[config.mk]
export PLATFORM = asap7
export DESIGN_NAME = encoder_stage_sequencer
export DESIGN_NICKNAME = d
export VERILOG_FILES = /design/src/rtl/encoder_stage_sequencer.sv
export SDC_FILE = /design/constraint.sdc
export NUM_CORES = 1
export LEC_CHECK = 0
export ABC_AREA = 0
export BUFFER_PORTS_ARGS = -buffer_cell BUFx2_ASAP7_75t_R
export CAP_MARGIN = 20
export CORE_UTILIZATION = 57
export CORNER = TC
export CTS_CLUSTER_DIAMETER = 5
export DETAILED_ROUTE_END_ITERATION = 7
export PLACE_DENSITY_LB_ADDON = 0.05
export SYNTH_ARGS = -nofsm -noshare
export SYNTH_HDL_FRONTEND = slang
export SYNTH_SLANG_ARGS = --single-unit
[constraint.sdc]
# times in ps, capacitances in fF
create_clock -name clk -period 920 [get_ports clk]
set_input_delay 46 -clock clk [delete_from_list [all_inputs] [get_ports clk]]
set_output_delay 46 -clock clk [all_outputs]
set_load 1 [all_outputs]
[src/rtl/encoder_stage_sequencer.sv]
// encoder_stage_sequencer
//   Job-level controller for the matrix-encoder pipeline. Runs NUM_STAGES
//   function units one after another over the line buffer, ping-ponging the
//   read/write banks between stages and issuing each unit's clear/start
//   handshake.
//
//   Optional feature macro: SEQ_BYPASS_EN
//     defined   -> adds stage_mask input; a 1 skips that stage (1 cycle, no
//                  clr, no start, no bank toggle). Mask is sampled at accept.
//     undefined -> every stage always runs.
//
// Ports
//   clk          system clock, rising edge
//   rst          asynchronous active-low reset
//   job_valid    host requests a job
//   job_ready    sequencer can accept a job (IDLE)
//   job_done     1-cycle pulse when the job finishes
//   res_bank     bank holding the result, valid from job_done to next accept
//   busy         job in progress (CLEAR through FINISH)
//   stage_idx    index of the current stage
//   stage_clr    one-hot 1-cycle clear pulse to the current unit
//   stage_start  one-hot level start to the current unit
//   stage_done   unit done flags; only a rising edge advances the sequence
//   stage_mask   (SEQ_BYPASS_EN only) per-stage skip mask
//   rd_bank      bank the current stage reads; it writes ~rd_bank
//   job_count    completed jobs, wraps 255 -> 0
//   error        sticky stage timeout flag
//   err_stage    stage that timed out
//   err_clr      clears error and returns to IDLE
//
// State  | meaning
// IDLE   | waiting for a job, job_ready=1
// CLEAR  | 1-cycle clear pulse to current unit, timer loaded
// START  | start held, waiting for a fresh done rise or timeout
// SWAP   | 1 cycle, toggles rd_bank (unless skipped), selects next stage
// FINISH | 1 cycle, job_done pulse, result bank published
// ERR    | stage timed out, waiting for err_clr

module encoder_stage_sequencer #(
    parameter int NUM_STAGES = 3,
    parameter int TIMEOUT    = 4095
) (
    input  logic                  clk,
    input  logic                  rst,
    input  logic                  job_valid,
    output logic                  job_ready,
    output logic                  job_done,
    output logic                  res_bank,
    output logic                  busy,
    output logic [1:0]            stage_idx,
    output logic [NUM_STAGES-1:0] stage_clr,
    output logic [NUM_STAGES-1:0] stage_start,
    input  logic [NUM_STAGES-1:0] stage_done,
`ifdef SEQ_BYPASS_EN
    input  logic [NUM_STAGES-1:0] stage_mask,
`endif
    output logic                  rd_bank,
    output logic [7:0]            job_count,
    output logic                  error,
    output logic [1:0]            err_stage,
    input  logic                  err_clr
);

    typedef enum logic [2:0] {
        IDLE   = 3'd0,
        CLEAR  = 3'd1,
        START  = 3'd2,
        SWAP   = 3'd3,
        FINISH = 3'd4,
        ERR    = 3'd5
    } state_t;

    localparam logic [1:0]            LAST_IDX   = 2'(NUM_STAGES - 1);
    localparam logic [11:0]           TIMER_LOAD = 12'(TIMEOUT - 1);
    localparam logic [NUM_STAGES-1:0] ONE        = NUM_STAGES'(1);

    state_t                state;
    logic [11:0]           timer_rem;
    logic [NUM_STAGES-1:0] done_prev;
    logic [NUM_STAGES-1:0] mask_in;
    logic [NUM_STAGES-1:0] mask_r;
    logic                  skip;

    logic [1:0]            nxt_idx;
    logic [NUM_STAGES-1:0] cur_sel;
    logic [NUM_STAGES-1:0] nxt_sel;
    logic                  done_hit;
    logic                  nxt_skip;

`ifdef SEQ_BYPASS_EN
    assign mask_in = stage_mask;
`else
    assign mask_in = '0;
`endif

    assign nxt_idx  = stage_idx + 2'd1;
    assign cur_sel  = ONE << stage_idx;
    assign nxt_sel  = ONE << nxt_idx;
    // Only a 0->1 transition of the current unit's flag counts; a flag that
    // was already high when START began is ignored.
    assign done_hit = |(stage_done & ~done_prev & cur_sel);
    assign nxt_skip = |(mask_r & nxt_sel);

    always_ff @(posedge clk or negedge rst) begin
        if (!rst) begin
            state       <= IDLE;
            timer_rem   <= '0;
            done_prev   <= '0;
            mask_r      <= '0;
            skip        <= 1'b0;
            job_ready   <= 1'b1;
            job_done    <= 1'b0;
            res_bank    <= 1'b0;
            busy        <= 1'b0;
            stage_idx   <= '0;
            stage_clr   <= '0;
            stage_start <= '0;
            rd_bank     <= 1'b0;
            job_count   <= '0;
            error       <= 1'b0;
            err_stage   <= '0;
        end else begin
            done_prev <= stage_done;
            job_done  <= 1'b0;
            stage_clr <= '0;

            case (state)
                IDLE: begin
                    if (job_valid) begin
                        stage_idx <= '0;
                        rd_bank   <= 1'b0;
                        mask_r    <= mask_in;
                        job_ready <= 1'b0;
                        busy      <= 1'b1;
                        if (mask_in[0]) begin
                            state <= SWAP;
                            skip  <= 1'b1;
                        end else begin
                            state     <= CLEAR;
                            skip      <= 1'b0;
                            stage_clr <= ONE;
                        end
                    end
                end

                CLEAR: begin
                    state       <= START;
                    timer_rem   <= TIMER_LOAD;
                    stage_start <= cur_sel;
                end

                START: begin
                    // Edge has priority over a timeout in the same cycle.
                    if (done_hit) begin
                        state       <= SWAP;
                        skip        <= 1'b0;
                        stage_start <= '0;
                    end else if (timer_rem == 12'd0) begin
                        state       <= ERR;
                        stage_start <= '0;
                        busy        <= 1'b0;
                        error       <= 1'b1;
                        err_stage   <= stage_idx;
                    end else begin
                        timer_rem <= timer_rem - 12'd1;
                    end
                end

                SWAP: begin
                    if (!skip) begin
                        rd_bank <= ~rd_bank;
                    end
                    if (stage_idx == LAST_IDX) begin
                        state     <= FINISH;
                        job_done  <= 1'b1;
                        res_bank  <= skip ? rd_bank : ~rd_bank;
                        job_count <= job_count + 8'd1;
                    end else begin
                        stage_idx <= nxt_idx;
                        if (nxt_skip) begin
                            state <= SWAP;
                            skip  <= 1'b1;
                        end else begin
                            state     <= CLEAR;
                            skip      <= 1'b0;
                            stage_clr <= nxt_sel;
                        end
                    end
                end

                FINISH: begin
                    state     <= IDLE;
                    busy      <= 1'b0;
                    job_ready <= 1'b1;
                end

                ERR: begin
                    if (err_clr) begin
                        state     <= IDLE;
                        error     <= 1'b0;
                        err_stage <= '0;
                        job_ready <= 1'b1;
                    end
                end

                default: begin
                    state     <= IDLE;
                    busy      <= 1'b0;
                    job_ready <= 1'b1;
                end
            endcase
        end
    end

endmodule

# After elaboration in Yosys (flattened, before gate mapping)
# Cells that the tools add are included.
# W data, S select, Z words.
# totals
regBits,43
in_bits,7
out_inout_bits,24
word_cells,98
# classes
n_addsub,3
n_eq_ne,13
shifts,2
muxes,40
bitwise_logic,6
n_reduce_logical,19
# ops
cell,count
$mux W12,2
$mux W3,8
$pmux W12 S2,1
$pmux W3 S5,1
$mux W1,14
$ne A2 B2 Y1 const B,7
$logic_not A12 Y1,1
$pmux W3 S2,2
$reduce_and A3 Y1,4
$reduce_and A4 Y1,3
$sub A12 B1 Y12 const B,1
$mux W2,5
$pmux W1 S3,3
$reduce_or A3 Y1,3
$add A8 B1 Y8 const B,1
$pmux W2 S2,2
$and A3 B3 Y3,2
$eq A3 B2 Y1 const B,2
$reduce_and A2 Y1,3
$reduce_bool A2 Y1,3
$shl A1 B2 Y3 const A,2
$pmux W1 S2,2
$eq A3 B1 Y1 const B,1
$eq A3 B3 Y1 const B,1
7 further kinds,9

# Longest topological paths before layout
# Gate-level depths: netlist (run 1).
# depth
depth_word,6
depth_mapped,7
ltp_nobuf,5

# Least setup slack after synthesis (run 1)
# OpenSTA, ideal clock, no wires.
# synth_timing
path_kind,reg-to-reg
startpoint,register state[2]
endpoint,register job_count[7]
setup_ps,24.6
arrival_ps,283.4
required_time_ps,895.4
setup_slack_ps,612.0
stages_incl_launch_ff,6
path_cell_list,DFFASRHQNx1 -> INVx1 -> OR5x1 -> OR4x1 -> OR5x1 -> XNOR2x1
# synth_between
elab_chain_len,2
# synth_rtl
element,line,rtl
from (decl),77,state_t state;
from (signal assigned),106,state <= IDLE;
from (signal assigned),136,state <= SWAP;
from (signal assigned),139,state <= CLEAR;
$eq A3 B2 Y1,127,case (state)
$reduce_and A2 Y1 (no line),n/a,
to (signal assigned),177,job_count <= job_count + 8'd1;
to (decl),58,"output logic [7:0] job_count,"
# No other way between the ends.
# A chain may end at the register's enable or synchronous reset.

# Worst setup path after layout (run 1)
# Same ends and word-level chain as after synthesis.

==> results of run 1 <==
## area by class of cell
class                      instances  share of cell area (%)
timing repair buffer              33                   6.245
inverter                          45                   5.261
clock inverter                     1                  0.1893
tie                               42                   4.769
tap                               54                   4.088
sequential                        42                   41.33
multi-input combinational        129                   36.11
clock buffer                       7                   2.006
## how the worst max path moves through the flow
| stage | start | end | slack [ps] | cells past startpoint |
|---|---|---|---|---|
| finish | state[2] | job_count[7] | 532 | 5 |
| global route | state[2] | job_count[7] | 523 | 5 |
| CTS | state[2] | job_count[7] | 535 | 5 |
| detailed placement | state[2] | job_count[7] | 540 | 5 |
| global placement | state[2] | job_count[7] | 547 | 5 |
| floorplan | state[2] | job_count[7] | 612 | 5 |
## cells in the mapped netlist
cell and count:
AOI21x1 2, MAJx2 1, NAND3x1 3, AND4x1 5, AO22x1 3, AND2x2 8
OA33x2 1, AO221x1 2, OR4x1 10, AO21x1 10, BUFx2 7, DFFASRHQNx1 42
OR5x1 2, TIEHIx1 1, BUFx3 1, AO32x1 4, XNOR2x2 4, NOR2x1 3
INVx5 1, AND3x1 14, BUFx6f 1, NAND2x1 5, AOI22x1 1, AOI211x1 2
INVx1 44, OR3x1 16, XNOR2x1 2, NOR3x1 1, OA21x2 11, OR2x2 2
AND5x1 1, AND5x2 1, OA211x2 8, OAI21x1 7
## cell families (layout without fill, tap and decap cells)
logic type,after synthesis,in the layout,share of synthesized area (%)
xor gates and xnor gates,6,6,3.037
adders and majority gates,1,1,0.4020
DFF,42,42,48.77
AOI/OAI and AO/OA,51,51,17.69
and+or+nand+nor,71,71,21.48
buffers and inverters,54,86,8.486
other,1,42,0.1340
## report_power, final
part / internal (mW) / leakage, nW / switching, mW / total (mW)
clock: 0.0151 / 1.03 / 0.0177 / 0.0328
combinational: 0.0412 / 18.0 / 0.0419 / 0.0831
sequential: 0.0638 / 7.13 / 0.0185 / 0.0823
## per-layer routing
layer	routed length, um	up-vias	GRT usage (%)	share of wire [%]
M1	-	878	-	-
M2	212	1290	19.37	37
M3	263	169	14.53	46
M4	71	19	2.618	13
M5	20	0	3.215	3.5
M6	0	0	0	0
M7	0	-	0	0
## sequential cells by signal, indices dropped and copies added (netlist names), 2 cells and up
| register | cells |
|---|---|
| timer_rem | 12 |
| job_count | 8 |
| done_prev | 3 |
| stage_clr | 3 |
| stage_start | 3 |
| state | 3 |
| err_stage | 2 |
| stage_idx | 2 |
## critical path: stages (launching register included)
cell and delay (ps):
DFFASRHQNx1 109, INVx1 54, OR5x1 73, OR4x1 60, OR5x1 57, XNOR2x1 14
## placed cells by master, fill, tap and decap left out, drive strengths merged
| cell | n |
|---|---|
| OR5 | 2 |
| AND2 | 8 |
| AOI22 | 1 |
| DFFASRHQN | 42 |
| AOI21 | 2 |
| AO32 | 4 |
| AND4 | 5 |
| OA33 | 1 |
| OR3 | 16 |
| MAJ | 1 |
| OA211 | 8 |
| NOR3 | 1 |
| OA21 | 11 |
| NAND3 | 3 |
| AND5 | 2 |
| INV | 46 |
| AO21 | 10 |
| AO22 | 3 |
| TIEHI | 42 |
| NOR2 | 3 |
| OR2 | 2 |
| XNOR2 | 6 |
| AOI211 | 2 |
| BUF | 40 |
| NAND2 | 5 |
| OR4 | 10 |
| AND3 | 14 |
| AO221 | 2 |
| OAI21 | 7 |
==> out/results.tsv, run 1 <==
stage	metric	value	unit
timing	finalMaxSlewViolations	0	
setup_path	cp.arrival	426	ps
setup_path	end_kind	flip-flop	
route	wl	567	um
finish	seq_area	15.92	um2
timing	whs	3.337	ps
clock_tree	post-cts-setup-buffer-count	0	
finish	drive_above_1_share	26.09	%
placed_design	dp_cells	342	
power	p_leak	26.14	nW
clock_tree	clk-insertion-delay-late	55	ps
logic_synthesis	synth_top_area_share	48.77	%
clock_tree	cts.reportedPaths.clkPinSlew	39	ps
timing	fin_crit_sh	42.14	%
min_path	min-delay-start	stage_done[2]	
timing	max_slew.worst_pin.slew	183.0	ps
clock_tree	clock_path_buffers	2	
setup_path	reg2reg_slack	532	ps
global_routing	grt_pass1_vias	2112	
die	pin_count	31	
global_routing	track_usage	8.061	%
logic_synthesis	synth_warnings	1	
finish	n_antenna_cell	0	
logic_synthesis	yosys_register_bits	42	
timing	post-route-min-period	387.7	ps
timing	tns	0	ps
finish	fillers	290	
power	vdd_drop_max	1.564	mV
placed_design	dp_slack	539.7	ps
die	die_h	9.567	um
power	finalPower	0.1982	mW
timing	worst_slack	532.3	ps
clock_tree	cts_resized	0	
die	rows	27	
finish	finalInstanceArea	38.52	um2
setup_path	r2r_cells	5	
setup_path	crit_type	reg -> reg	
global_routing	grt_pass1_wl	939	um
route	drcViolationCount	0	
route	wire_per_inst	1.606	um
placed_design	gp_congestion	0.5580	
route	postRouteAntennaNets	0	
finish	post-route-util	70.40	%
timing	skew	5.375	ps
power	p_per_area	5144	mW/mm2
placed_design	dpl_cell_area	37.46	um2
timing	finalSetupViolations	0	
die	core_area	54.72	um2
finish	final_nets	305	
logic_synthesis	synthTopCellsByArea	DFFASRHQNx1 (49%), INVx1 (5.9%), OR3x1 (4.3%), AND3x1 (3.8%), OA21x2 (3.4%)	
setup_path	path_max_fanout	14	
timing	finalHoldViolCount	0	
run	maxCapViolCount	0	
finish	multi_input_area	13.91	um2
global_routing	grt_overflow_total	0	
timing	fmax	2.579	GHz
logic_synthesis	syn_inst	226	
route	vias	2356	
timing	max-slew-margin-rel	42.81	%
setup_path	r2r-end	job_count[7]	
setup_path	start_kind	flip-flop	
logic_synthesis	syn_avg_cell_area	0.1444	um2
route	drtIter0Drc	84	
die	die_w	9.567	um
min_path	worstHoldPathCells	2	
clock_tree	tritoncts	done	
route	viasPerCell	6.674	
logic_synthesis	seq_area_frac_synth	48.77	%
min_path	hold_path.class	in -> reg	
clock_tree	cts_buffers	5	
clock_tree	clockRootBuffer	BUFx2	
logic_synthesis	synthesis.area	32.65	um2
logic_synthesis	ys_types	34	
setup_path	rr_startpoint	state[2]	
logic_synthesis	synth_largest_area_cell	DFFASRHQNx1	
finish	area_growth	18.00	%
die	initial_core_util	59.66	%
clock_tree	cts_sinks	42	
timing	rsz0062_at_grt	false	
placed_design	port_buffers	30	
clock_tree	htreeDepth	2	
finish	instances_no_fill	353	
placed_design	hpwl	400.8	um
min_path	whs_endpoint	done_prev[2]	
global_routing	grt_max_degree	43	
die	die-area	91.53	um2
status	status	completed	
setup_path	critical_path_required	958	ps
route	first_pass_iters	3	
clock_tree	holdBufCountCts	3	
(Power assumes the default switching activity.)
==> inputs of run 2 (changes only) <==
--- a/config.mk
+++ b/config.mk
@@ -8,7 +8,7 @@
 export ABC_AREA = 0
 export BUFFER_PORTS_ARGS = -buffer_cell BUFx2_ASAP7_75t_R
 export CAP_MARGIN = 20
-export CORE_UTILIZATION = 57
+export CORE_UTILIZATION = 52
 export CORNER = TC
 export CTS_CLUSTER_DIAMETER = 5
 export DETAILED_ROUTE_END_ITERATION = 7
==> constraint.sdc (replaced) <==
# times in ps, capacitances in fF
create_clock -name clk -period 320 [get_ports clk]
set_input_delay 16 -clock clk [delete_from_list [all_inputs] [get_ports clk]]
set_output_delay 16 -clock clk [all_outputs]
set_load 1 [all_outputs]
==> run 2 against run 1 <==
- count of clock-buffer cells in the layout rose by 1
- highest routed layer unchanged
- sequential power increased to 2.5 times the previous value
- worst setup slack got worse by 530 ps
- largest cell class unchanged
- critical endpoint is now timer_rem[1]
- global-route usage grew 0.13 points
==> out/results.tsv, run 2 (same netlist as run 1, synthesis figures left out) <==
stage	metric	value	unit	change
status	status	completed		
placed_design	hpwl	442.7	um	+10%
route	vias	2406		+2.1%
global_routing	grt_max_degree	26		-40%
timing	fin_crit_sh	97.89	%	+56 points
clock_tree	cts.reportedPaths.clkPinSlew	38	ps	about the same
power	vdd_drop_max	4.176	mV	+170%
placed_design	gp_congestion	0.5679		+1.8%
finish	final_nets	337		+10%
setup_path	crit_type	reg -> reg		
timing	rsz0062_at_grt	false		
global_routing	track_usage	8.196	%	+0.13 points
finish	final_cell_mix	BUFx2 (53), INVx1 (44), DFFASRHQNx1 (42), TIEHIx1 (42), BUFx3 (18)		
setup_path	start_kind	flip-flop		
run	maxCapViolCount	0		unchanged
timing	finalHoldViolCount	0		unchanged
setup_path	critical_path_required	362	ps	-596 ps
die	die_h	9.923	um	+3.7%
timing	skew	5.261	ps	-0.1137 ps
finish	largest_reg_flops	12		unchanged
power	combPwrFrac	49.7	%	+7.8 points
setup_path	cp.arrival	356	ps	-70 ps
power	power.switching	0.2286	mW	+190%
timing	fmax	3.192	GHz	+24%
die	core_area	61.73	um2	+13%
power	p_int	0.3693	mW	+210%
clock_tree	tritoncts	done		
power	p_seq_share	35.0	%	-6.5 points
finish	top_register	timer_rem		
finish	reg_top3	timer_rem x12, job_count x8		
global_routing	grt_pass1_vias	2220		+5.1%
min_path	hold_path.class	in -> reg		
route	drcViolationCount	0		unchanged
finish	n_antenna_cell	0		unchanged
global_routing	grt_pass1_wl	1050	um	+12%
route	wl	631	um	+11%
finish	drive_above_1_share	33.84	%	+7.7 points
setup_path	path_max_fanout	9		-5
die	initial_core_util	52.88	%	-6.8 points
die	die_w	9.923	um	+3.7%
die	die-area	98.47	um2	+7.6%
setup_path	reg2reg_slack	7	ps	-526 ps
route	wire_per_inst	1.622	um	+0.99%
finish	area_growth	26.30	%	
clock_tree	clockRootBuffer	BUFx2		
timing	finalSetupViolations	0		unchanged
clock_tree	clock_path_buffers	2		unchanged
clock_tree	htreeDepth	2		unchanged
route	postRouteAntennaNets	0		unchanged
timing	tns	0	ps	unchanged
finish	fillers	339		+17%
placed_design	port_buffers	30		unchanged
power	p_leak	29.85	nW	+14%
timing	finalMaxSlewViolations	0		unchanged
route	first_pass_iters	3		unchanged
timing	max_slew.worst_pin.slew	110.8	ps	-72.17 ps
global_routing	grt_overflow_total	0		unchanged
power	p_per_area	14500	mW/mm2	+180%
clock_tree	post-cts-setup-buffer-count	0		unchanged
route	viasPerCell	6.185		-7.3%
finish	post-route-util	66.79	%	-3.6 points
clock_tree	cts_buffers	5		unchanged
setup_path	end_kind	flip-flop		
timing	post-route-min-period	313.3	ps	-74.43 ps
finish	final_common_cell	BUFx2		
die	rows	29		+7.4%
timing	max-slew-margin-rel	65.37	%	+23 points
die	pin_count	31		unchanged
power	clkPwrFrac	15.3	%	-1.2 points
clock_tree	clk-insertion-delay-late	54	ps	about the same
finish	multi_input_area	13.94	um2	+0.21%
power	switching_share	38.23	%	-1.2 points
finish	seq_area	15.92	um2	unchanged
route	drtIter0Drc	45		-46%
clock_tree	cts_sinks	42		unchanged
run 2: final cells by class:
cell class | instances | area share [%]
multi-input cells | 129 | 33.80
well taps | 58 | 4.102
repair buffers | 65 | 12.13
flip-flops and latches | 42 | 38.61
tie cells | 42 | 4.455
inverters | 45 | 4.915
clock buffers | 8 | 1.980
run 2: power groups by stage:
stage	registers, mW	logic, mW	clock network (mW)
finish	0.209	0.297	0.0916
floorplan	0.216	0.217	0
CTS	0.209	0.297	0.0928
detailed placement	0.214	0.293	0
global route	0.212	0.313	0.0964
global placement	0.214	0.292	0
run 2: per-layer routing:
layer | GRT usage (%) | up-vias | routed length [um]
M1 | - | 943 | -
M5 | 2.632 | 0 | 19
M3 | 15.52 | 146 | 307
M2 | 19.54 | 1298 | 238
M6 | 0 | 0 | 0
M4 | 2.605 | 19 | 65
M7 | 0 | - | 0
run 2: worst paths after layout:
kind,start,endpoint,depth (start not counted)
max in group asynchronous,rst,job_done,5
worst max register to register,timer_rem[4],timer_rem[1],5
worst max-delay path,timer_rem[4],timer_rem[1],5
worst min-delay path,job_valid,job_ready,4
min in group asynchronous,rst,job_ready,5
worst min register to register,err_stage[1],err_stage[1],1
run 2: worst max-delay path, stage by stage, from the launching register on:
cell         delay [ps]
DFFASRHQNx1          74
AND5x2               52
AND5x1               55
AND3x1               56
OR3x1                33
OA211x2              28
run 2: timing repair:
| item | CTS | global route |
|---|---|---|
| setup endpoints to repair | 4 | 5 |
| endpoints found under the hold margin | 34 | 1 |
| pin swaps | 0 | 0 |
| gates resized for setup | 1 | 1 |
| cloned | 0 | 0 |
| hold buffers | 16 | 1 |
run 2: metrics by stage:
step                      cells  power, mW  instance area [um2]  setup WS [ps]  hold WS (ps)
after floorplan             267     0.4334                34.44          12.02        -10.67
after global placement      364     0.5058                39.15          6.631         22.85
after detailed placement    364     0.5062                39.15          4.828         23.18
after CTS                   388     0.5991                41.14          1.019        0.4389
after global routing        389     0.6215                41.23          1.800         6.420
final                       389     0.5979                41.23          6.743         9.221
==> inputs of run 3 (changes only) <==
--- a/config.mk
+++ b/config.mk
@@ -8,11 +8,13 @@
 export ABC_AREA = 0
 export BUFFER_PORTS_ARGS = -buffer_cell BUFx2_ASAP7_75t_R
 export CAP_MARGIN = 20
+export CORE_ASPECT_RATIO = 1.1
 export CORE_UTILIZATION = 52
 export CORNER = TC
 export CTS_CLUSTER_DIAMETER = 5
 export DETAILED_ROUTE_END_ITERATION = 7
 export PLACE_DENSITY_LB_ADDON = 0.05
+export RECOVER_POWER = 100
 export SYNTH_ARGS = -nofsm -noshare
 export SYNTH_HDL_FRONTEND = slang
 export SYNTH_SLANG_ARGS = --single-unit
==> run 3 against run 2 <==
- via count up 2.8%
- core utilization grew 0.45 points
- sequential cell count stayed put
- critical endpoint is now timer_rem[3]
- critical path type unchanged
- non-clock buffer count is 4 lower
- count of clock-buffer cells in the layout is 1 lower
- sequential share of layout area is 0.33 points higher
- total power fell by 0.26%
- clock power fell by 2%
- routed wire length is 2.5% lower
- sequential power barely moved
- largest cell class unchanged
==> out/results.tsv, run 3 (same netlist as run 1, synthesis figures left out) <==
stage	metric	value	unit	change
status	status	completed		
timing	max-slew-margin-rel	42.07	%	-23 points
route	first_pass_iters	2		-1
power	p_per_area	14590	mW/mm2	+0.59%
timing	fmax	3.249	GHz	+1.8%
finish	final_common_cell	BUFx2		
power	power.switching	0.2282	mW	-0.17%
global_routing	grt_pass1_wl	1014	um	-3.4%
die	initial_core_util	53.69	%	+0.81 points
power	p_leak	29.40	nW	-1.5%
route	drtIter0Drc	41		-8.9%
global_routing	grt_overflow_total	0		unchanged
setup_path	end_kind	flip-flop		
min_path	hold_path.class	in -> reg		
power	combPwrFrac	49.6	%	about the same
route	viasPerCell	6.409		+3.6%
finish	drive_above_1_share	32.82	%	-1.0 points
setup_path	reg2reg_slack	12	ps	+6 ps
setup_path	critPathBufInv	1		+1
die	pin_count	31		unchanged
power	p_int	0.3682	mW	-0.31%
power	switching_share	38.26	%	about the same
finish	largest_reg_flops	12		unchanged
setup_path	cp_top_family	simple AND/OR/NAND/NOR gates		
finish	top_register	timer_rem		
setup_path	path_max_fanout	14		+5
power	vdd_drop_max	4.538	mV	+8.7%
timing	max_slew.worst_pin.slew	185.4	ps	+74.56 ps
setup_path	critical_path_required	369	ps	+7 ps
finish	area_growth	25.23	%	
timing	finalSetupViolations	0		unchanged
power	clkPwrFrac	15.1	%	-0.2 points
timing	whs	2.643	ps	-6.578 ps
timing	rsz0062_at_grt	false		
min_path	worstHoldPathCells	4		unchanged
die	rows	30		+3.4%
setup_path	r2r_cells	6		+1
timing	skew	6.652	ps	+1.391 ps
setup_path	crit_chain	AND4x1 > OR4x1 > OR3x1 > BUFx3 > OR4x1 > OA211x2		
clock_tree	cts_sinks	42		unchanged
global_routing	track_usage	7.903	%	-0.29 points
placed_design	hpwl	443.9	um	+0.27%
timing	post-route-min-period	307.7	ps	-5.514 ps
route	wl	615	um	-2.5%
timing	finalHoldViolCount	0		unchanged
die	die_h	10.31	um	+3.9%
route	postRouteAntennaNets	0		unchanged
die	die_w	9.554	um	-3.7%
min_path	whs_endpoint	error		
setup_path	crit_type	reg -> reg		
finish	instances_no_fill	386		-0.77%
route	vias	2474		+2.8%
min_path	min-delay-start	err_clr		
global_routing	grt_max_degree	43		+65%
placed_design	port_buffers	30		unchanged
clock_tree	cts_buffers	5		unchanged
global_routing	grt_pass1_vias	2255		+1.6%
die	die-area	98.49	um2	about the same
finish	n_antenna_cell	0		unchanged
power	finalPower	0.5964	mW	-0.26%
clock_tree	tritoncts	done		
setup_path	crit_top_cell	OR4x1		
setup_path	crit_path_top_delay_cell	DFFASRHQNx1		
finish	post-route-util	67.24	%	+0.45 points
finish	final_cell_mix	BUFx2 (53), INVx1 (44), DFFASRHQNx1 (42), TIEHIx1 (42), OR3x1 (16)		
clock_tree	htreeDepth	2		unchanged
placed_design	gp_congestion	0.5560		-2.1%
timing	fin_crit_sh	96.17	%	-1.7 points
setup_path	r2r-end	timer_rem[3]		
finish	final_nets	333		-1.2%
timing	tns	0	ps	unchanged
power	p_seq_share	35.2	%	+0.2 points
setup_path	rr_startpoint	stage_idx[0]		
die	core_area	60.80	um2	-1.5%
clock_tree	clock_path_buffers	2		unchanged
setup_path	cp.arrival	357	ps	+2 ps
route	drcViolationCount	0		unchanged
placed_design	dp_cells	366		+0.55%
clock_tree	clk-insertion-delay-late	55	ps	about the same
finish	reg_top3	timer_rem x12, job_count x8		
clock_tree	cts.reportedPaths.clkPinSlew	36	ps	-2 ps
setup_path	start_kind	flip-flop		
clock_tree	clockRootBuffer	BUFx2		
run	maxCapViolCount	0		unchanged
timing	finalMaxSlewViolations	0		unchanged
route	wire_per_inst	1.593	um	-1.8%
setup_path	cpPeakStageDelay	87	ps	+13 ps
run 3: worst min-delay path: stages:
cell and delay, ps:
BUFx2 13, BUFx2 19, NAND2x1 11, OA21x2 18
run 3: power groups by stage:
stage	registers, mW	logic, mW	clock network [mW]
4_1_cts	0.211	0.297	0.0914
2_1_floorplan	0.216	0.217	0
3_5_place_dp	0.216	0.293	0
3_3_place_gp	0.215	0.293	0
5_1_grt	0.213	0.310	0.0955
6_report	0.210	0.296	0.0902
run 3: timing repair:
action / in CTS / in global routing
endpoints found under the hold margin: 49 / 0
setup buffers: 0 / 1
pin swaps: 0 / 0
resized for setup: 1 / 1
hold buffers: 12 / 0
setup endpoints to repair: 1 / 1
run 3: how the worst max path moves through the flow:
| stage | cells past startpoint | endpoint | slack, ps | from |
|---|---|---|---|---|
| after detailed placement | 5 | timer_rem[8] | 2 | timer_rem[2] |
| final | 6 | timer_rem[3] | 12 | stage_idx[0] |
| after floorplan | 5 | job_count[7] | 12 | state[2] |
| after global placement | 5 | timer_rem[8] | 9 | timer_rem[2] |
| after global routing | 5 | timer_rem[8] | 4 | timer_rem[2] |
| after CTS | 5 | timer_rem[1] | 6 | timer_rem[2] |
run 3: layout make-up:
class	count	area, um2
clock buffer	7	0.7727
tap	60	1.750
fill	354	19.92
multi-input combinational	129	13.94
inverter	45	2.027
sequential	42	15.92
tie	42	1.837
timing repair buffer	61	4.636
run 3: per-stage QoR:
| step | cell area (um2) | worst slack (ps) |
|---|---|---|
| after floorplan | 34.44 | 12.02 |
| after global placement | 39.21 | 9.333 |
| after detailed placement | 39.21 | 2.354 |
| after CTS | 40.87 | 6.164 |
| after global routing | 40.88 | 4.406 |
| final | 40.88 | 12.26 |
run 3: layer usage:
layer / up-vias / wire [um] / part of all wire [%] / global-route usage, %
M1: 933 / - / - / -
M2: 1373 / 234 / 38 / 18.96
M3: 147 / 292 / 47 / 14.87
M4: 21 / 64 / 10 / 2.423
M5: 0 / 23 / 3.7 / 2.623
M6: 0 / 0 / 0 / 0
M7: - / 0 / 0 / 0
